This design was run with modified .lib files in place of the original ASAP7 PDK's. Gate delays, capacitances and power were changed (see the excerpt below), so these are not the results of the original ASAP7. The PDK's .lef, .gds and wire RC files are unchanged.

## config.mk

```make
export PLATFORM = asap7
export DESIGN_NAME = id_stage_pipe_flat
export DESIGN_NICKNAME = d
export VERILOG_FILES = /design/src/rtl/id_pkg.sv /design/src/rtl/id_stage_pipe_if.sv /design/src/rtl/id_regfile.sv /design/src/rtl/id_stage_pipe.sv /design/src/flat_wrapper.sv
export SDC_FILE = /design/constraint.sdc
export NUM_CORES = 2
export LEC_CHECK = 0
export ABC_AREA = 1
export ABC_CLOCK_PERIOD_IN_PS = 590
export BUFFER_PORTS_ARGS = -buffer_cell BUFx2_ASAP7_75t_R
export CORE_MARGIN = 1
export CORE_UTILIZATION = 63
export CORNER = TC
export CTS_CLUSTER_SIZE = 40
export DETAILED_ROUTE_END_ITERATION = 10
export HOLD_SLACK_MARGIN = 10.0
export PLACE_DENSITY = 0.91
export SYNTH_ARGS = -nofsm -noshare
export SYNTH_HDL_FRONTEND = slang
export SYNTH_HIERARCHICAL = 1
export SYNTH_MINIMUM_KEEP_SIZE = 0
export SYNTH_SLANG_ARGS = --single-unit
export TC_NLDM_LIB_FILES = /design/modified/asap7sc7p5t_AO_RVT_TT_nldm_211120.lib /design/modified/asap7sc7p5t_INVBUF_RVT_TT_nldm_220122.lib /design/modified/asap7sc7p5t_OA_RVT_TT_nldm_211120.lib /design/modified/asap7sc7p5t_SIMPLE_RVT_TT_nldm_211120.lib /design/modified/asap7sc7p5t_SEQ_RVT_TT_nldm_220123.lib
```

## constraint.sdc

```tcl
# times in ps, capacitances in fF
create_clock -name clk -period 590 [get_ports clk]
set_clock_uncertainty 20 [all_clocks]
set_input_delay 88.5 -clock clk [delete_from_list [all_inputs] [get_ports clk]]
set_output_delay 88.5 -clock clk [all_outputs]
set_load 1 [all_outputs]
```

## src/rtl/id_pkg.sv

```systemverilog
// Shared decode definitions for the ID stage: instruction class codes, field
// positions and the opcode-to-class decoder.
package id_pkg;

  typedef enum logic [2:0] {
    TYPE_R = 3'd0,
    TYPE_I = 3'd1,
    TYPE_J = 3'd2,
    TYPE_S = 3'd3,
    TYPE_A = 3'd4
  } id_type_e;

  localparam int OP_MSB   = 31;
  localparam int OP_LSB   = 26;
  localparam int F_RS_LSB = 21;
  localparam int F_RD_LSB = 16;
  localparam int F_RT_LSB = 11;
  localparam int F_SH_LSB = 6;
  localparam int F_SI_LSB = 20;
  localparam int F_SX_LSB = 10;

  // opcode[5:4] selects the class; within class 11, opcode[3] splits S from A
  localparam logic [5:0] OP_CLASS_MASK = 6'b110000;
  localparam logic [5:0] OP_CLASS_R    = 6'b000000;
  localparam logic [5:0] OP_CLASS_I    = 6'b010000;
  localparam logic [5:0] OP_CLASS_J    = 6'b100000;
  localparam logic [5:0] OP_SA_MASK    = 6'b001000;

  function automatic id_type_e decode_type(input logic [5:0] op);
    if ((op & OP_CLASS_MASK) == OP_CLASS_R) return TYPE_R;
    if ((op & OP_CLASS_MASK) == OP_CLASS_I) return TYPE_I;
    if ((op & OP_CLASS_MASK) == OP_CLASS_J) return TYPE_J;
    return ((op & OP_SA_MASK) != 6'b0) ? TYPE_A : TYPE_S;
  endfunction

endpackage

```

## src/rtl/id_stage_pipe_if.sv

```systemverilog
// Fetch-side and execute-side handshake bundle of the ID stage.
// slave = the stage itself, master = the surrounding fetch/execute logic.
interface id_stage_pipe_if #(
  parameter int XLEN = 32,
  parameter int RA_W = 5
);
  logic            if_valid;
  logic [31:0]     if_instr;
  logic [XLEN-1:0] if_pc;
  logic            id_ready;

  logic            ex_ready;
  logic            id_valid;
  logic [2:0]      id_type;
  logic [5:0]      id_opcode;
  logic [RA_W-1:0] id_rs_addr, id_rt_addr, id_rd_addr;
  logic [XLEN-1:0] id_rs_data, id_rt_data, id_imm;
  logic [4:0]      id_shamt;
  logic [5:0]      id_funct, id_s_index;
  logic [9:0]      id_s_x, id_s_y;
  logic [XLEN-1:0] id_pc;

  modport master (
    output if_valid, if_instr, if_pc, ex_ready,
    input  id_ready, id_valid, id_type, id_opcode,
           id_rs_addr, id_rt_addr, id_rd_addr, id_rs_data, id_rt_data,
           id_imm, id_shamt, id_funct, id_s_index, id_s_x, id_s_y, id_pc
  );

  modport slave (
    input  if_valid, if_instr, if_pc, ex_ready,
    output id_ready, id_valid, id_type, id_opcode,
           id_rs_addr, id_rt_addr, id_rd_addr, id_rs_data, id_rt_data,
           id_imm, id_shamt, id_funct, id_s_index, id_s_x, id_s_y, id_pc
  );
endinterface

```

## src/rtl/id_regfile.sv

```systemverilog
// 2-read/1-write GPR file. r0 reads zero; a write in flight is forwarded to
// readers in the same cycle so decode never sees a stale operand.
module id_regfile #(
  parameter int XLEN  = 32,
  parameter int NREGS = 32
) (
  input  logic                     clk,
  input  logic                     rst,
  input  logic [$clog2(NREGS)-1:0] ra_addr,
  input  logic [$clog2(NREGS)-1:0] rb_addr,
  output logic [XLEN-1:0]          ra_data,
  output logic [XLEN-1:0]          rb_data,
  input  logic                     wb_en,
  input  logic [$clog2(NREGS)-1:0] wb_addr,
  input  logic [XLEN-1:0]          wb_data
);
  logic [XLEN-1:0] regs_q [NREGS];
  logic [XLEN-1:0] regs_d [NREGS];

  always_comb begin
    regs_d = regs_q;
    if (wb_en && wb_addr != '0) regs_d[wb_addr] = wb_data;
  end

  always_ff @(posedge clk or negedge rst) begin
    if (!rst) regs_q <= '{default: '0};
    else      regs_q <= regs_d;
  end

  always_comb begin
    ra_data = '0;
    rb_data = '0;
    if (ra_addr != '0) ra_data = (wb_en && wb_addr == ra_addr) ? wb_data : regs_q[ra_addr];
    if (rb_addr != '0) rb_data = (wb_en && wb_addr == rb_addr) ? wb_data : regs_q[rb_addr];
  end
endmodule

```

## src/rtl/id_stage_pipe.sv

```systemverilog
// Pipelined decode stage: IF/ID holding register with valid/ready on both
// sides, register read with write-back bypass, load-use interlock and flush.
module id_stage_pipe
  import id_pkg::*;
#(
  parameter int XLEN       = 32,
  parameter int NREGS      = 32,
  parameter int IMM_SEXT_I = 1
) (
  input  logic                     clk,
  input  logic                     rst,
  id_stage_pipe_if.slave           bus,
  input  logic                     flush,
  input  logic                     ex_ld_valid,
  input  logic [$clog2(NREGS)-1:0] ex_ld_rd,
  input  logic                     wb_en,
  input  logic [$clog2(NREGS)-1:0] wb_addr,
  input  logic [XLEN-1:0]          wb_data
);
  localparam int RA_W = $clog2(NREGS);

  logic            held_valid_q, held_valid_d;
  logic [31:0]     instr_q, instr_d;
  logic [XLEN-1:0] pc_q, pc_d;

  id_type_e        typ;
  logic [RA_W-1:0] rs_a, rt_a, rd_a;
  logic [XLEN-1:0] rs_data, rt_data, imm;
  logic [4:0]      shamt;
  logic [5:0]      funct, s_index;
  logic [9:0]      s_x, s_y;
  logic            hazard, advance, capture;

  // Field extraction; addresses of registers a class does not use stay 0,
  // which also keeps them out of the hazard compare.
  always_comb begin
    typ     = decode_type(instr_q[OP_MSB:OP_LSB]);
    rs_a    = '0;
    rt_a    = '0;
    rd_a    = '0;
    imm     = '0;
    shamt   = '0;
    funct   = '0;
    s_index = '0;
    s_x     = '0;
    s_y     = '0;
    case (typ)
      TYPE_R: begin
        rs_a  = RA_W'(instr_q[F_RS_LSB +: 5]);
        rd_a  = RA_W'(instr_q[F_RD_LSB +: 5]);
        rt_a  = RA_W'(instr_q[F_RT_LSB +: 5]);
        shamt = instr_q[F_SH_LSB +: 5];
        funct = instr_q[5:0];
      end
      TYPE_I: begin
        rs_a = RA_W'(instr_q[F_RS_LSB +: 5]);
        rd_a = RA_W'(instr_q[F_RD_LSB +: 5]);
        imm  = (IMM_SEXT_I != 0) ? {{(XLEN-16){instr_q[15]}}, instr_q[15:0]}
                                 : {{(XLEN-16){1'b0}}, instr_q[15:0]};
      end
      TYPE_J: imm = {pc_q[XLEN-1:28], instr_q[25:0], 2'b00};
      TYPE_S: begin
        s_index = instr_q[F_SI_LSB +: 6];
        s_x     = instr_q[F_SX_LSB +: 10];
        s_y     = instr_q[9:0];
        funct   = instr_q[5:0];
        imm     = XLEN'(instr_q[7:0]);
      end
      TYPE_A: begin
        rs_a = RA_W'(instr_q[F_RS_LSB +: 5]);
        imm  = XLEN'(instr_q[20:0]);
      end
      default: ;
    endcase
  end

  id_regfile #(.XLEN(XLEN), .NREGS(NREGS)) u_rf (
    .clk     (clk),
    .rst     (rst),
    .ra_addr (rs_a),
    .rb_addr (rt_a),
    .ra_data (rs_data),
    .rb_data (rt_data),
    .wb_en   (wb_en),
    .wb_addr (wb_addr),
    .wb_data (wb_data)
  );

  assign hazard  = held_valid_q && ex_ld_valid && (ex_ld_rd != '0) &&
                   ((ex_ld_rd == rs_a) || (ex_ld_rd == rt_a));
  assign advance = bus.id_valid && bus.ex_ready;
  assign capture = bus.if_valid && bus.id_ready && !flush;

  assign bus.id_valid = held_valid_q && !hazard;
  assign bus.id_ready = !held_valid_q || advance;

  // Flush wins over both capture and hold; instr/pc only move on capture so
  // every output is frozen during a stall.
  always_comb begin
    held_valid_d = held_valid_q;
    instr_d      = instr_q;
    pc_d         = pc_q;
    if (flush)        held_valid_d = 1'b0;
    else if (capture) held_valid_d = 1'b1;
    else if (advance) held_valid_d = 1'b0;
    if (capture) begin
      instr_d = bus.if_instr;
      pc_d    = bus.if_pc;
    end
  end

  always_ff @(posedge clk or negedge rst) begin
    if (!rst) begin
      held_valid_q <= 1'b0;
      instr_q      <= '0;
      pc_q         <= '0;
    end else begin
      held_valid_q <= held_valid_d;
      instr_q      <= instr_d;
      pc_q         <= pc_d;
    end
  end

  assign bus.id_type    = typ;
  assign bus.id_opcode  = instr_q[OP_MSB:OP_LSB];
  assign bus.id_rs_addr = rs_a;
  assign bus.id_rt_addr = rt_a;
  assign bus.id_rd_addr = rd_a;
  assign bus.id_rs_data = rs_data;
  assign bus.id_rt_data = rt_data;
  assign bus.id_imm     = imm;
  assign bus.id_shamt   = shamt;
  assign bus.id_funct   = funct;
  assign bus.id_s_index = s_index;
  assign bus.id_s_x     = s_x;
  assign bus.id_s_y     = s_y;
  assign bus.id_pc      = pc_q;
endmodule

```

## src/flat_wrapper.sv

```systemverilog
// flat-port wrapper written by rule: the top's interface ports become plain ports
module id_stage_pipe_flat import id_pkg::*;
#(
  parameter int XLEN       = 32,
  parameter int NREGS      = 32,
  parameter int IMM_SEXT_I = 1
)
  (clk, rst, flush, ex_ld_valid, ex_ld_rd, wb_en, wb_addr, wb_data, bus_if_valid, bus_if_instr, bus_if_pc, bus_ex_ready, bus_id_ready, bus_id_valid, bus_id_type, bus_id_opcode, bus_id_rs_addr, bus_id_rt_addr, bus_id_rd_addr, bus_id_rs_data, bus_id_rt_data, bus_id_imm, bus_id_shamt, bus_id_funct, bus_id_s_index, bus_id_s_x, bus_id_s_y, bus_id_pc);
  id_stage_pipe_if #(.XLEN(XLEN), .RA_W(5)) bus_i ();
  input  logic clk;
  input  logic rst;
  input  logic flush;
  input  logic ex_ld_valid;
  input  logic [$clog2(NREGS)-1:0] ex_ld_rd;
  input  logic wb_en;
  input  logic [$clog2(NREGS)-1:0] wb_addr;
  input  logic [XLEN-1:0] wb_data;
  input wire logic [$bits(bus_i.if_valid)-1:0] bus_if_valid;
  input wire logic [$bits(bus_i.if_instr)-1:0] bus_if_instr;
  input wire logic [$bits(bus_i.if_pc)-1:0] bus_if_pc;
  input wire logic [$bits(bus_i.ex_ready)-1:0] bus_ex_ready;
  output wire logic [$bits(bus_i.id_ready)-1:0] bus_id_ready;
  output wire logic [$bits(bus_i.id_valid)-1:0] bus_id_valid;
  output wire logic [$bits(bus_i.id_type)-1:0] bus_id_type;
  output wire logic [$bits(bus_i.id_opcode)-1:0] bus_id_opcode;
  output wire logic [$bits(bus_i.id_rs_addr)-1:0] bus_id_rs_addr;
  output wire logic [$bits(bus_i.id_rt_addr)-1:0] bus_id_rt_addr;
  output wire logic [$bits(bus_i.id_rd_addr)-1:0] bus_id_rd_addr;
  output wire logic [$bits(bus_i.id_rs_data)-1:0] bus_id_rs_data;
  output wire logic [$bits(bus_i.id_rt_data)-1:0] bus_id_rt_data;
  output wire logic [$bits(bus_i.id_imm)-1:0] bus_id_imm;
  output wire logic [$bits(bus_i.id_shamt)-1:0] bus_id_shamt;
  output wire logic [$bits(bus_i.id_funct)-1:0] bus_id_funct;
  output wire logic [$bits(bus_i.id_s_index)-1:0] bus_id_s_index;
  output wire logic [$bits(bus_i.id_s_x)-1:0] bus_id_s_x;
  output wire logic [$bits(bus_i.id_s_y)-1:0] bus_id_s_y;
  output wire logic [$bits(bus_i.id_pc)-1:0] bus_id_pc;
  assign bus_i.if_valid = bus_if_valid;
  assign bus_i.if_instr = bus_if_instr;
  assign bus_i.if_pc = bus_if_pc;
  assign bus_i.ex_ready = bus_ex_ready;
  assign bus_id_ready = bus_i.id_ready;
  assign bus_id_valid = bus_i.id_valid;
  assign bus_id_type = bus_i.id_type;
  assign bus_id_opcode = bus_i.id_opcode;
  assign bus_id_rs_addr = bus_i.id_rs_addr;
  assign bus_id_rt_addr = bus_i.id_rt_addr;
  assign bus_id_rd_addr = bus_i.id_rd_addr;
  assign bus_id_rs_data = bus_i.id_rs_data;
  assign bus_id_rt_data = bus_i.id_rt_data;
  assign bus_id_imm = bus_i.id_imm;
  assign bus_id_shamt = bus_i.id_shamt;
  assign bus_id_funct = bus_i.id_funct;
  assign bus_id_s_index = bus_i.id_s_index;
  assign bus_id_s_x = bus_i.id_s_x;
  assign bus_id_s_y = bus_i.id_s_y;
  assign bus_id_pc = bus_i.id_pc;
  id_stage_pipe #(.XLEN(XLEN), .NREGS(NREGS), .IMM_SEXT_I(IMM_SEXT_I)) u_core (.clk(clk), .rst(rst), .bus(bus_i), .flush(flush), .ex_ld_valid(ex_ld_valid), .ex_ld_rd(ex_ld_rd), .wb_en(wb_en), .wb_addr(wb_addr), .wb_data(wb_data));
endmodule
```

## asap7_excerpts/config.mk

```make
# From asap7/config.mk (excerpt)
# The design's config.mk overrides what is set with ?=.
export DONT_USE_CELLS          = *x1p*_ASAP7* *xp*_ASAP7*
export DONT_USE_CELLS          += SDF* ICG*
export IO_PLACER_H             ?= M4
export IO_PLACER_V             ?= M5
export MIN_ROUTING_LAYER       ?= M2
export MIN_CLK_ROUTING_LAYER   ?= M4
export MAX_ROUTING_LAYER       ?= M7
```

## asap7_excerpts/tech.lef

```lef
# From asap7/lef/asap7_tech_1x_201209.lef (excerpt)
LAYER M1
  TYPE ROUTING ;
  DIRECTION VERTICAL ;
  PITCH 0.036 ;
  WIDTH 0.018 ;
END M1
LAYER M2
  TYPE ROUTING ;
  DIRECTION HORIZONTAL ;
  WIDTH 0.018 ;
  PITCH 0.045 0.036 ;
END M2
LAYER M3
  TYPE ROUTING ;
  DIRECTION VERTICAL ;
  PITCH 0.036 ;
  WIDTH 0.018 ;
END M3
LAYER M4
  TYPE ROUTING ;
  DIRECTION HORIZONTAL ;
  PITCH 0.048 ;
  WIDTH 0.024 ;
END M4
LAYER M5
  TYPE ROUTING ;
  DIRECTION VERTICAL ;
  PITCH 0.048 ;
  WIDTH 0.024 ;
END M5
LAYER M6
  TYPE ROUTING ;
  DIRECTION HORIZONTAL ;
  PITCH 0.064 ;
  WIDTH 0.032 ;
END M6
LAYER M7
  TYPE ROUTING ;
  DIRECTION VERTICAL ;
  PITCH 0.064 ;
  WIDTH 0.032 ;
  TYPE ROUTING ;
  DIRECTION VERTICAL ;
END M7
# From asap7/lef/asap7sc7p5t_28_R_1x_220121a.lef (excerpt)
SITE asap7sc7p5t
  CLASS CORE ;
  SIZE 0.054 BY 0.270 ;
END asap7sc7p5t
```

## asap7_excerpts/setRC.tcl

```tcl
# From asap7/setRC.tcl (excerpt)
# kohm/um and fF/um, for estimates until the routed wires are extracted.
set_layer_rc -layer M2 -resistance 4.62311E-02 -capacitance 1.84542E-01
set_layer_rc -layer M3 -resistance 3.63251E-02 -capacitance 1.53955E-01
set_layer_rc -layer M4 -resistance 2.03083E-02 -capacitance 1.89434E-01
set_layer_rc -layer M5 -resistance 1.93005E-02 -capacitance 1.71593E-01
set_layer_rc -layer M6 -resistance 1.18619E-02 -capacitance 1.76146E-01
set_layer_rc -layer M7 -resistance 1.25311E-02 -capacitance 1.47030E-01
set_wire_rc -signal -resistance 3.23151E-02 -capacitance 1.73323E-01
set_wire_rc -clock -resistance 5.13971E-02 -capacitance 1.44549E-01
```

## asap7_excerpts/modified/cells.lib

```liberty
/* modified .lib: these are not the original PDK's values */
/* An excerpt, not the whole library; the values are the modified ones that the flow read. Cells:
   for some kinds of gate, the type with the most total area after synthesis. It also covers part of
   the worst setup path after layout. Delay tables are given for some arcs of that path, cut to the
   rows and columns near its slews and loads. Further tables are examples, with their first few
   index points only. All files have the units and conditions of the first. Everything else is left
   out. */
/* /design/modified/asap7sc7p5t_AO_RVT_TT_nldm_211120.lib (modified) */
library (asap7sc7p5t_AO_RVT_TT_nldm_211120) {
  delay_model : table_lookup;
  capacitive_load_unit (1,ff);
  leakage_power_unit : "1pW";
  time_unit : "1ps";
  voltage_unit : "1V";
  nom_voltage : 0.7;
  lu_table_template (delay_template_7x7_x1) {
    variable_1 : input_net_transition;
    variable_2 : total_output_net_capacitance;
  }
  power_lut_template (power_template_7x7_x1) {
    variable_1 : input_transition_time;
    variable_2 : total_output_net_capacitance;
  }
  cell (AO21x1_ASAP7_75t_R) {
    area : 0.08748;
    leakage_power () {
      value : 222.039;
    }
    pin (Y) {
      direction : output;
      function : "(A1 * A2) + (B)";
      timing () {
        related_pin : "A2";
        timing_sense : positive_unate;
        timing_type : combinational;
        cell_fall (delay_template_7x7_x1) {
          index_1 ("20, 40, 80");
          index_2 ("0.72, 1.44");
          values ( \
            "20.3046, 22.9248", \
            "24.6002, 27.333", \
            "30.5671, 33.3918" \
          );
        }
      }
      internal_power () {
        related_pin : "B";
        when : "(!A1 * !A2)";
        rise_power (power_template_7x7_x1) {
          index_1 ("5, 10");
          index_2 ("0.72, 1.44");
          values ( \
            "0.0970291, 0.100921", \
            "0.0930355, 0.0967075" \
          );
        }
      }
    }
    pin (A1) {
      direction : input;
      capacitance : 0.550465;
    }
    pin (A2) {
      direction : input;
      capacitance : 0.56432;
    }
    pin (B) {
      direction : input;
      capacitance : 0.56503;
    }
  }
}
/* /design/modified/asap7sc7p5t_INVBUF_RVT_TT_nldm_220122.lib (modified) */
library (asap7sc7p5t_INVBUF_RVT_TT_nldm_211120) {
  lu_table_template (delay_template_7x7_x1) {
    variable_1 : input_net_transition;
    variable_2 : total_output_net_capacitance;
  }
  cell (BUFx2_ASAP7_75t_R) {
    area : 0.0729;
    leakage_power () {
      value : 287.859;
    }
    pin (Y) {
      direction : output;
      function : "A";
    }
    pin (A) {
      direction : input;
      capacitance : 0.683877;
    }
  }
  cell (BUFx6f_ASAP7_75t_R) {
    area : 0.1458;
    pin (Y) {
      direction : output;
      function : "A";
      timing () {
        related_pin : "A";
        timing_sense : positive_unate;
        timing_type : combinational;
        cell_fall (delay_template_7x7_x1) {
          index_1 ("20, 40, 80, 160");
          index_2 ("5.76, 11.52, 23.04, 46.08");
          values ( \
            "30.053, 34.8758, 43.4588, 59.85", \
            "37.8909, 42.8813, 51.5347, 67.9043", \
            "48.785, 53.9836, 62.8612, 79.3394", \
            "63.5599, 69.244, 78.5236, 95.098" \
          );
        }
      }
    }
    pin (A) {
      direction : input;
      capacitance : 1.53967;
    }
  }
  cell (INVx1_ASAP7_75t_R) {
    area : 0.04374;
    leakage_power () {
      value : 62.9253;
    }
    pin (Y) {
      direction : output;
      function : "!A";
      timing () {
        related_pin : "A";
        timing_sense : negative_unate;
        timing_type : combinational;
        cell_fall (delay_template_7x7_x1) {
          index_1 ("20, 40");
          index_2 ("0.72, 1.44");
          values ( \
            "9.19655, 12.1706", \
            "12.0748, 16.2186" \
          );
        }
      }
    }
    pin (A) {
      direction : input;
      capacitance : 0.638526;
    }
  }
}
/* /design/modified/asap7sc7p5t_OA_RVT_TT_nldm_211120.lib (modified) */
library (asap7sc7p5t_OA_RVT_TT_nldm_211120) {
  lu_table_template (delay_template_7x7_x1) {
    variable_1 : input_net_transition;
    variable_2 : total_output_net_capacitance;
  }
  cell (OAI21x1_ASAP7_75t_R) {
    area : 0.11664;
    leakage_power () {
      value : 193.317;
    }
    pin (Y) {
      direction : output;
      function : "(!A1 * !A2) + (!B)";
      timing () {
        related_pin : "A1";
        timing_sense : negative_unate;
        timing_type : combinational;
        cell_rise (delay_template_7x7_x1) {
          index_1 ("5, 10, 20");
          index_2 ("0.72, 1.44");
          values ( \
            "11.3648, 14.4995", \
            "13.0335, 16.1997", \
            "16.4947, 19.8253" \
          );
        }
      }
    }
    pin (A1) {
      direction : input;
      capacitance : 1.10128;
    }
    pin (A2) {
      direction : input;
      capacitance : 0.942972;
    }
    pin (B) {
      direction : input;
      capacitance : 1.23818;
    }
  }
}
/* /design/modified/asap7sc7p5t_SIMPLE_RVT_TT_nldm_211120.lib (modified) */
library (asap7sc7p5t_SIMPLE_RVT_TT_nldm_211120) {
  lu_table_template (delay_template_7x7_x1) {
    variable_1 : input_net_transition;
    variable_2 : total_output_net_capacitance;
  }
  power_lut_template (power_template_7x7_x1) {
    variable_1 : input_transition_time;
    variable_2 : total_output_net_capacitance;
  }
  cell (AND3x1_ASAP7_75t_R) {
    area : 0.08748;
    leakage_power () {
      value : 194.467;
    }
    pin (Y) {
      direction : output;
      function : "(A * B * C)";
      timing () {
        related_pin : "A";
        timing_sense : positive_unate;
        timing_type : combinational;
        cell_rise (delay_template_7x7_x1) {
          index_1 ("5, 10, 20");
          index_2 ("0.72, 1.44");
          values ( \
            "22.5603, 26.4562", \
            "23.895, 27.8396", \
            "26.8471, 30.6782" \
          );
        }
      }
    }
    pin (A) {
      direction : input;
      capacitance : 0.518984;
    }
    pin (B) {
      direction : input;
      capacitance : 0.486653;
    }
    pin (C) {
      direction : input;
      capacitance : 0.486015;
    }
  }
  cell (NAND2x1_ASAP7_75t_R) {
    area : 0.08748;
    leakage_power () {
      value : 107.658;
    }
    pin (Y) {
      direction : output;
      function : "(!A) + (!B)";
      timing () {
        related_pin : "A";
        timing_sense : negative_unate;
        timing_type : combinational;
        cell_fall (delay_template_7x7_x1) {
          index_1 ("20, 40");
          index_2 ("0.72, 1.44");
          values ( \
            "11.0622, 13.6665", \
            "13.7513, 16.9615" \
          );
        }
      }
    }
    pin (A) {
      direction : input;
      capacitance : 1.17832;
    }
    pin (B) {
      direction : input;
      capacitance : 1.17849;
    }
  }
  cell (NOR2x1_ASAP7_75t_R) {
    area : 0.08748;
    leakage_power () {
      value : 132.121;
    }
    pin (Y) {
      direction : output;
      function : "(!A * !B)";
      timing () {
        related_pin : "B";
        timing_sense : negative_unate;
        timing_type : combinational;
        cell_fall (delay_template_7x7_x1) {
          index_1 ("40, 80");
          index_2 ("1.44, 2.88, 5.76");
          values ( \
            "22.1191, 29.6109, 41.125", \
            "29.3354, 39.668, 55.0339" \
          );
        }
      }
      internal_power () {
        related_pin : "B";
        rise_power (power_template_7x7_x1) {
          index_1 ("5, 10");
          index_2 ("0.72, 1.44, 2.88");
          values ( \
            "0.228081, 0.232551, 0.235763", \
            "0.22085, 0.227728, 0.229636" \
          );
        }
      }
    }
    pin (A) {
      direction : input;
      capacitance : 1.26171;
    }
    pin (B) {
      direction : input;
      capacitance : 1.28165;
    }
  }
  cell (OR3x1_ASAP7_75t_R) {
    area : 0.08748;
    leakage_power () {
      value : 148.18;
    }
    pin (Y) {
      direction : output;
      function : "(A) + (B) + (C)";
      timing () {
        related_pin : "A";
        timing_sense : positive_unate;
        timing_type : combinational;
        cell_rise (delay_template_7x7_x1) {
          index_1 ("5, 10");
          index_2 ("0.72, 1.44, 2.88");
          values ( \
            "11.9742, 14.7285, 19.9626", \
            "13.4824, 16.2314, 21.4738" \
          );
        }
      }
    }
    pin (A) {
      direction : input;
      capacitance : 0.514613;
    }
    pin (B) {
      direction : input;
      capacitance : 0.481164;
    }
    pin (C) {
      direction : input;
      capacitance : 0.481413;
    }
  }
  cell (TIEHIx1_ASAP7_75t_R) {
    area : 0.04374;
    leakage_power () {
      value : 1.08727;
    }
    pin (H) {
      direction : output;
      function : "1";
    }
  }
  cell (XNOR2x2_ASAP7_75t_R) {
    area : 0.16038;
    leakage_power () {
      value : 593.708;
    }
    pin (Y) {
      direction : output;
      function : "(A * B) + (!A * !B)";
      timing () {
        related_pin : "A";
        timing_sense : positive_unate;
        timing_type : combinational;
        when : "B";
        cell_rise (delay_template_7x7_x1) {
          index_1 ("5, 10");
          index_2 ("1.44, 2.88, 5.76");
          values ( \
            "20.78, 24.287, 30.3094", \
            "21.8756, 25.3821, 31.4058" \
          );
        }
      }
    }
    pin (A) {
      direction : input;
      capacitance : 0.865663;
    }
    pin (B) {
      direction : input;
      capacitance : 0.83691;
    }
  }
}
/* /design/modified/asap7sc7p5t_SEQ_RVT_TT_nldm_220123.lib (modified) */
library (asap7sc7p5t_SEQ_RVT_TT_nldm_220123) {
  lu_table_template (delay_template_7x7) {
    variable_1 : input_net_transition;
    variable_2 : total_output_net_capacitance;
  }
  power_lut_template (passive_power_template_7x1) {
    variable_1 : input_transition_time;
  }
  cell (DFFASRHQNx1_ASAP7_75t_R) {
    area : 0.37908;
    leakage_power () {
      value : 689.646;
    }
    pin (QN) {
      direction : output;
      function : "IQN";
      timing () {
        related_pin : "CLK";
        timing_sense : non_unate;
        timing_type : rising_edge;
        cell_fall (delay_template_7x7) {
          index_1 ("20, 40");
          index_2 ("2.88, 5.76");
          values ( \
            "85.3213, 101.17", \
            "92.0092, 107.863" \
          );
        }
      }
    }
    pin (CLK) {
      direction : input;
      capacitance : 0.59714;
      internal_power () {
        when : "(!D * !RESETN * !SETN * !QN)";
        rise_power (passive_power_template_7x1) {
          index_1 ("5, 10, 20");
          values ( \
            "0.152198, 0.150542, 0.14776" \
          );
        }
      }
    }
    pin (D) {
      direction : input;
      capacitance : 0.724566;
    }
    pin (RESETN) {
      direction : input;
      capacitance : 0.954329;
    }
    pin (SETN) {
      direction : input;
      capacitance : 1.39249;
    }
    ff (IQN,IQNN) {
      clear : "!SETN";
      clocked_on : "CLK";
      next_state : "!D";
      preset : "!RESETN";
    }
  }
}
```

(results with the modified .lib)
Use of the excerpt's cells after synthesis:

Instances and area
* DFFASRHQNx1: number 1057, area of all instances 400.688 um^2
* AO21x1: number 2080, area of all instances 181.958 um^2
* NOR2x1: number 1044, area of all instances 91.329 um^2
* BUFx2: number 568, area of all instances 41.407 um^2
* INVx1: number 714, area of all instances 31.230 um^2
* OAI21x1: number 260, area of all instances 30.326 um^2
* NAND2x1: number 317, area of all instances 27.731 um^2
* OR3x1: number 271, area of all instances 23.707 um^2
* AND3x1: number 93, area of all instances 8.136 um^2
* BUFx6f: number 18, area of all instances 2.624 um^2
* XNOR2x2: number 10, area of all instances 1.604 um^2
* TIEHIx1: number 2, area of all instances 0.087 um^2
* other types (26): number 1717, area of all instances 191.158 um^2
* all cells: number 8151, area of all instances 1031.987 um^2

Worst setup path after layout, arc by arc:

With extracted wires. A load is pins plus wire; the timer also models wire resistance, so a delay can differ from the table's value at that load.

* kind: register -> output
* launch clock arrival: 164.5 ps

Arc by arc
* DFFASRHQNx1: pins CLK -> QN, transitions rise -> fall, input wire delay 0.0 ps, input transition 29.4 ps, fanout 3, load 4.38 fF, cell delay 96.2 ps, arrival at the output 260.7 ps
* NAND2x1: pins A -> Y, transitions fall -> rise, input wire delay 0.6 ps, input transition 59.6 ps, fanout 3, load 4.58 fF, cell delay 47.0 ps, arrival at the output 308.4 ps
* NOR2x1: pins B -> Y, transitions rise -> fall, input wire delay 1.0 ps, input transition 59.4 ps, fanout 2, load 3.02 fF, cell delay 35.1 ps, arrival at the output 344.4 ps
* BUFx10: pins A -> Y, transitions fall -> fall, input wire delay 0.2 ps, input transition 38.8 ps, fanout 8, load 35.68 fF, cell delay 53.7 ps, arrival at the output 398.3 ps
* BUFx12f: pins A -> Y, transitions fall -> fall, input wire delay 8.8 ps, input transition 54.9 ps, fanout 10, load 30.25 fF, cell delay 42.9 ps, arrival at the output 450.0 ps
* BUFx6f: pins A -> Y, transitions fall -> fall, input wire delay 14.3 ps, input transition 57.6 ps, fanout 19, load 17.21 fF, cell delay 49.9 ps, arrival at the output 514.2 ps
* AO21x1: pins A2 -> Y, transitions fall -> fall, input wire delay 5.2 ps, input transition 38.9 ps, fanout 1, load 1.32 fF, cell delay 26.5 ps, arrival at the output 545.9 ps
* AO21x1: pins B -> Y, transitions fall -> fall, input wire delay 0.2 ps, input transition 13.0 ps, fanout 1, load 1.23 fF, cell delay 21.7 ps, arrival at the output 567.8 ps
* AOI21x1: pins A1 -> Y, transitions fall -> rise, input wire delay 0.1 ps, input transition 12.3 ps, fanout 1, load 1.11 fF, cell delay 11.4 ps, arrival at the output 579.2 ps
* INVx1: pins A -> Y, transitions rise -> fall, input wire delay 0.2 ps, input transition 22.6 ps, fanout 1, load 1.32 fF, cell delay 12.1 ps, arrival at the output 591.5 ps
* AOI21x1: pins A1 -> Y, transitions fall -> rise, input wire delay 0.1 ps, input transition 13.2 ps, fanout 1, load 2.45 fF, cell delay 16.1 ps, arrival at the output 607.8 ps
* NAND2x1: pins A -> Y, transitions rise -> fall, input wire delay 0.7 ps, input transition 36.2 ps, fanout 1, load 1.21 fF, cell delay 15.3 ps, arrival at the output 623.7 ps
* AOI21x1: pins A1 -> Y, transitions fall -> rise, input wire delay 0.1 ps, input transition 14.9 ps, fanout 1, load 3.40 fF, cell delay 19.6 ps, arrival at the output 643.5 ps
* BUFx2: pins A -> Y, transitions rise -> rise, input wire delay 1.2 ps, input transition 33.1 ps, fanout 1, load 1.34 fF, cell delay 32.6 ps, arrival at the output 677.2 ps

* arrival: 677.4 ps
* data required time: 481.5 ps
* path slack: -195.9 ps

(results with the modified .lib)
==> flow_summary_export.csv <==
group,metric,value,unit
cells_and_area,final_util,0.729,
die,num_io_pins,304,
route,drt_wl_total,36000,um
cells_and_area,final_common_cell,"AO21x1",
grt,global_route.usage.total,0.221,
clock_tree,cts_tree,"done",
die,dieWidth,42.5,um
critical_path,end_kind,"primary output",
sta,min_period_over_period,1.33,
placed_design,gp_congestion,0.637,
critical_path,path_cells,"NAND2x1 -> NOR2x1 -> BUFx10 -> BUFx12f -> BUFx6f -> AO21x1 -> AO21x1 -> AOI21x1 -> INVx1 -> AOI21x1 -> NAND2x1 -> AOI21x1 -> BUFx2",
sta,slew_headroom,0.0280,
worst_hold_path,hold_path.class,"input pin to flop",
critical_path,crit_arrival,677,ps
route,first_pass_iters,5,
grt,grt-ovfl-total,0,
route,via_per_inst,9.16,
clock_tree,clk_path_buf_depth,3,
grt,grt_pass1_vias,78840,
die,coreArea,1630,sq um
placed_design,pre_cts_ws,-14.5,ps
route,vias,92389,
sta,worst_slack,-196,ps
clock_tree,root_buffer,"BUFx8",
yosys,ys.flop_type,"DFFASRHQNx1",
placed_design,place_hpwl,19500,um
route,ant_nets,0,
cells_and_area,post-route-cell-area,1190,sq um
yosys,ys_ff_latch,1057,
critical_path,cpPeakStageDelay,96,ps
die,die_h,42.5,um
critical_path,critPathKind,"flop to primary output",
yosys,syn-instance-count,8151,
route,avgRoutedWirePerCell,3.57,um
sta,hold_viol_final,0,
clock_tree,htree_num_levels,2,
cells_and_area,n_antenna_cell,0,
pwr,total_power,7880,uW
sta,fin_crit,786,ps
sta,tightest_slew,311,ps
cells_and_area,final_cell_mix,"AO21x1, AOI21x1, DFFASRHQNx1, TIEHIx1, NOR2x1",
critical_path,critical-path-top-delay-family,"buffers and inverters",
clock_tree,insertion_delay,166,ps
pwr,p_per_area,6640,nW/um^2
job,drv_cap,0,
pwr,p_leak,1.70,uW
route,drt_first_iter_violations,3111,
pwr,peakVddDrop,0.00409,V
yosys,netlist_area,1030,sq um
sta,slew_viol_final,0,
critical_path,critPathLaunchType,"flop",
cells_and_area,num-fill-cells,6130,
cells_and_area,areaGrowthSynthToFinish,15.0,%
grt,grt_start_max_net_pins,117,
die,rows,149,
placed_design,io_buffers,303,
cells_and_area,nets,9777,
yosys,synth-async-reset-ratio,1.00,
yosys,ys_seq_area_frac,0.388,
clock_tree,path_clk_slew,32,ps
critical_path,crit_slowest_cell,"DFFASRHQNx1",
critical_path,cp_num_buf_inv,5,
sta,setup_viol,137,
die,initial_utilization,0.634,
sta,fmax,1270,MHz
route,m4_length,8630,um
cells_and_area,drive_gt1_frac,0.169,
yosys,synth.distinct_cells,38,
outcome,status,"finished with violations",
clock_tree,cts_buffers,53,
sta,grt_setup_unrepaired,"yes",
yosys,yosysWarnings,34,
route,dr.max_layer_used,"M7",
critical_path,crit_fanout,19,
grt,grt_pass1_wl,49000,um
die,dieArea,1800,sq um
route,route.m3.wl,16800,um
placed_design,place_area,1100,sq um
yosys,syn_area_per_cell,0.127,sq um
route,routedLengthm2,7720,um
outcome,violations,"setup timing",
critical_path,worstPathRequired,482,ps
clock_tree,clock_sinks,1057,
route,drc,0,
critical_path,cp_common_cell,"AOI21x1",
[cells in the mapped netlist (9+ instances only)]
library cell  number  area (sq um)
AO21x1          2080           182
AOI21x1         1093           127
DFFASRHQNx1     1057           401
NOR2x1          1044          91.3
INVx1            714          31.2
BUFx2            568          41.4
NAND2x1          317          27.7
OR3x1            271          23.7
OAI21x1          260          30.3
OR2x2            201          17.6
BUFx3            188          16.4
AND3x1            93          8.14
AND2x2            68          5.95
OA21x2            35          3.57
OAI22x1           27          3.94
AO22x1            19          2.49
BUFx6f            18          2.62
BUFx12f           13          3.41
XNOR2x2           10          1.60
AOI211x1           9          1.57
AOI22x1            9          1.31
[report_power, final]
group	internal, uW	switching, uW	total, uW
Clock	561	974	1530
Sequential	1480	592	2070
Combinational	1790	2480	4270
Total	3830	4050	7880
[what timing repair did]
action,4_1_cts,5_1_grt
setup buffers,24,18
setup endpoints to repair,104,166
hold buffers,417,0
pin swaps,36,35
gates resized for setup,223,110
gates cloned,47,36
hold endpoints to repair,1509,0
[cell type report]
cell class,count,area [sq um],area share
repair inverters,7,1.30,0.00109
clock inverters,47,4.74,0.00399
clock buffers,53,16.3,0.0137
multi-input cells,5576,536,0.452
flip-flops and latches,1057,401,0.338
repair buffers,1188,137,0.116
well taps,373,10.9,0.00917
tie cells,1057,46.2,0.0390
inverters,724,33.4,0.0281
[worst register-to-register path, delay by kind of cell, from the launching register on]
kind	cells	stage delay, ps
buffers and inverters	6	255
AOI/OAI and AO/OA	6	147
DFF	1	93
and+or+nand+nor	2	48
xor gates and xnor gates	1	39
[worst paths after layout]
path | end | slack, ps | from | cells after the start
min in group asynchronous | u_core/u_rf/regs_q[148]$_DFFE_PN0P_ | 36 | rst | 5
min | u_core/u_rf/regs_q[218]$_DFFE_PN0P_ | 18 | wb_addr[3] | 5
max reg2reg | u_core/instr_q[2]$_DFFE_PN0P_ | -38 | u_core/instr_q[30]$_DFFE_PN0P_ | 15
min reg2reg | u_core/bus.id_pc[0]$_DFFE_PN0P_ | 61 | u_core/bus.id_pc[0]$_DFFE_PN0P_ | 3
max in group asynchronous | u_core/u_rf/regs_q[265]$_DFFE_PN0P_ | 295 | rst | 6
max | bus_id_rt_data[14] | -196 | u_core/instr_q[31]$_DFFE_PN0P_ | 13
[sequential cells by signal, indices dropped and copies added (netlist names)]
| signal | count |
|---|---|
| u_core/bus.id_pc | 32 |
| u_core/held_valid_q | 1 |
| u_core/instr_q | 32 |
| u_core/u_rf/regs_q | 992 |
[metal layers]
| metal | GRT usage | vias up |
|---|---|---|
| M7 | 0.00171 | - |
| M4 | 0.113 | 2380 |
| M3 | 0.437 | 14292 |
| M6 | 0.00338 | 28 |
| M2 | 0.453 | 46496 |
| M1 | - | 28986 |
| M5 | 0.0878 | 207 |
[logic make-up (layout without fill, tap and decap cells)]
kind of cell / after synthesis / count (layout) / synth area share
AO/OA/AOI/OAI: 3554 / 3554 / 0.345
AND/OR/NAND/NOR: 2008 / 2009 / 0.171
buffers and inverters: 1517 / 2019 / 0.0935
flip-flops: 1057 / 1057 / 0.388
XOR/XNOR: 13 / 13 / 0.00202
other: 2 / 1057 / 0.0000848
[through the flow]
stage / instances / setup TNS [ps] / hold WS [ps]
4_1_cts: 10028 / -10499 / 10.2
3_3_place_gp: 9440 / -28.4 / 52.3
2_1_floorplan: 9206 / 0 / 43.5
3_5_place_dp: 9440 / -61.3 / 52.9
5_1_grt: 10082 / -13180 / 12.7
6_report: 10082 / -12816 / 18.3
Note: power is estimated with default switching activity, not from simulation.
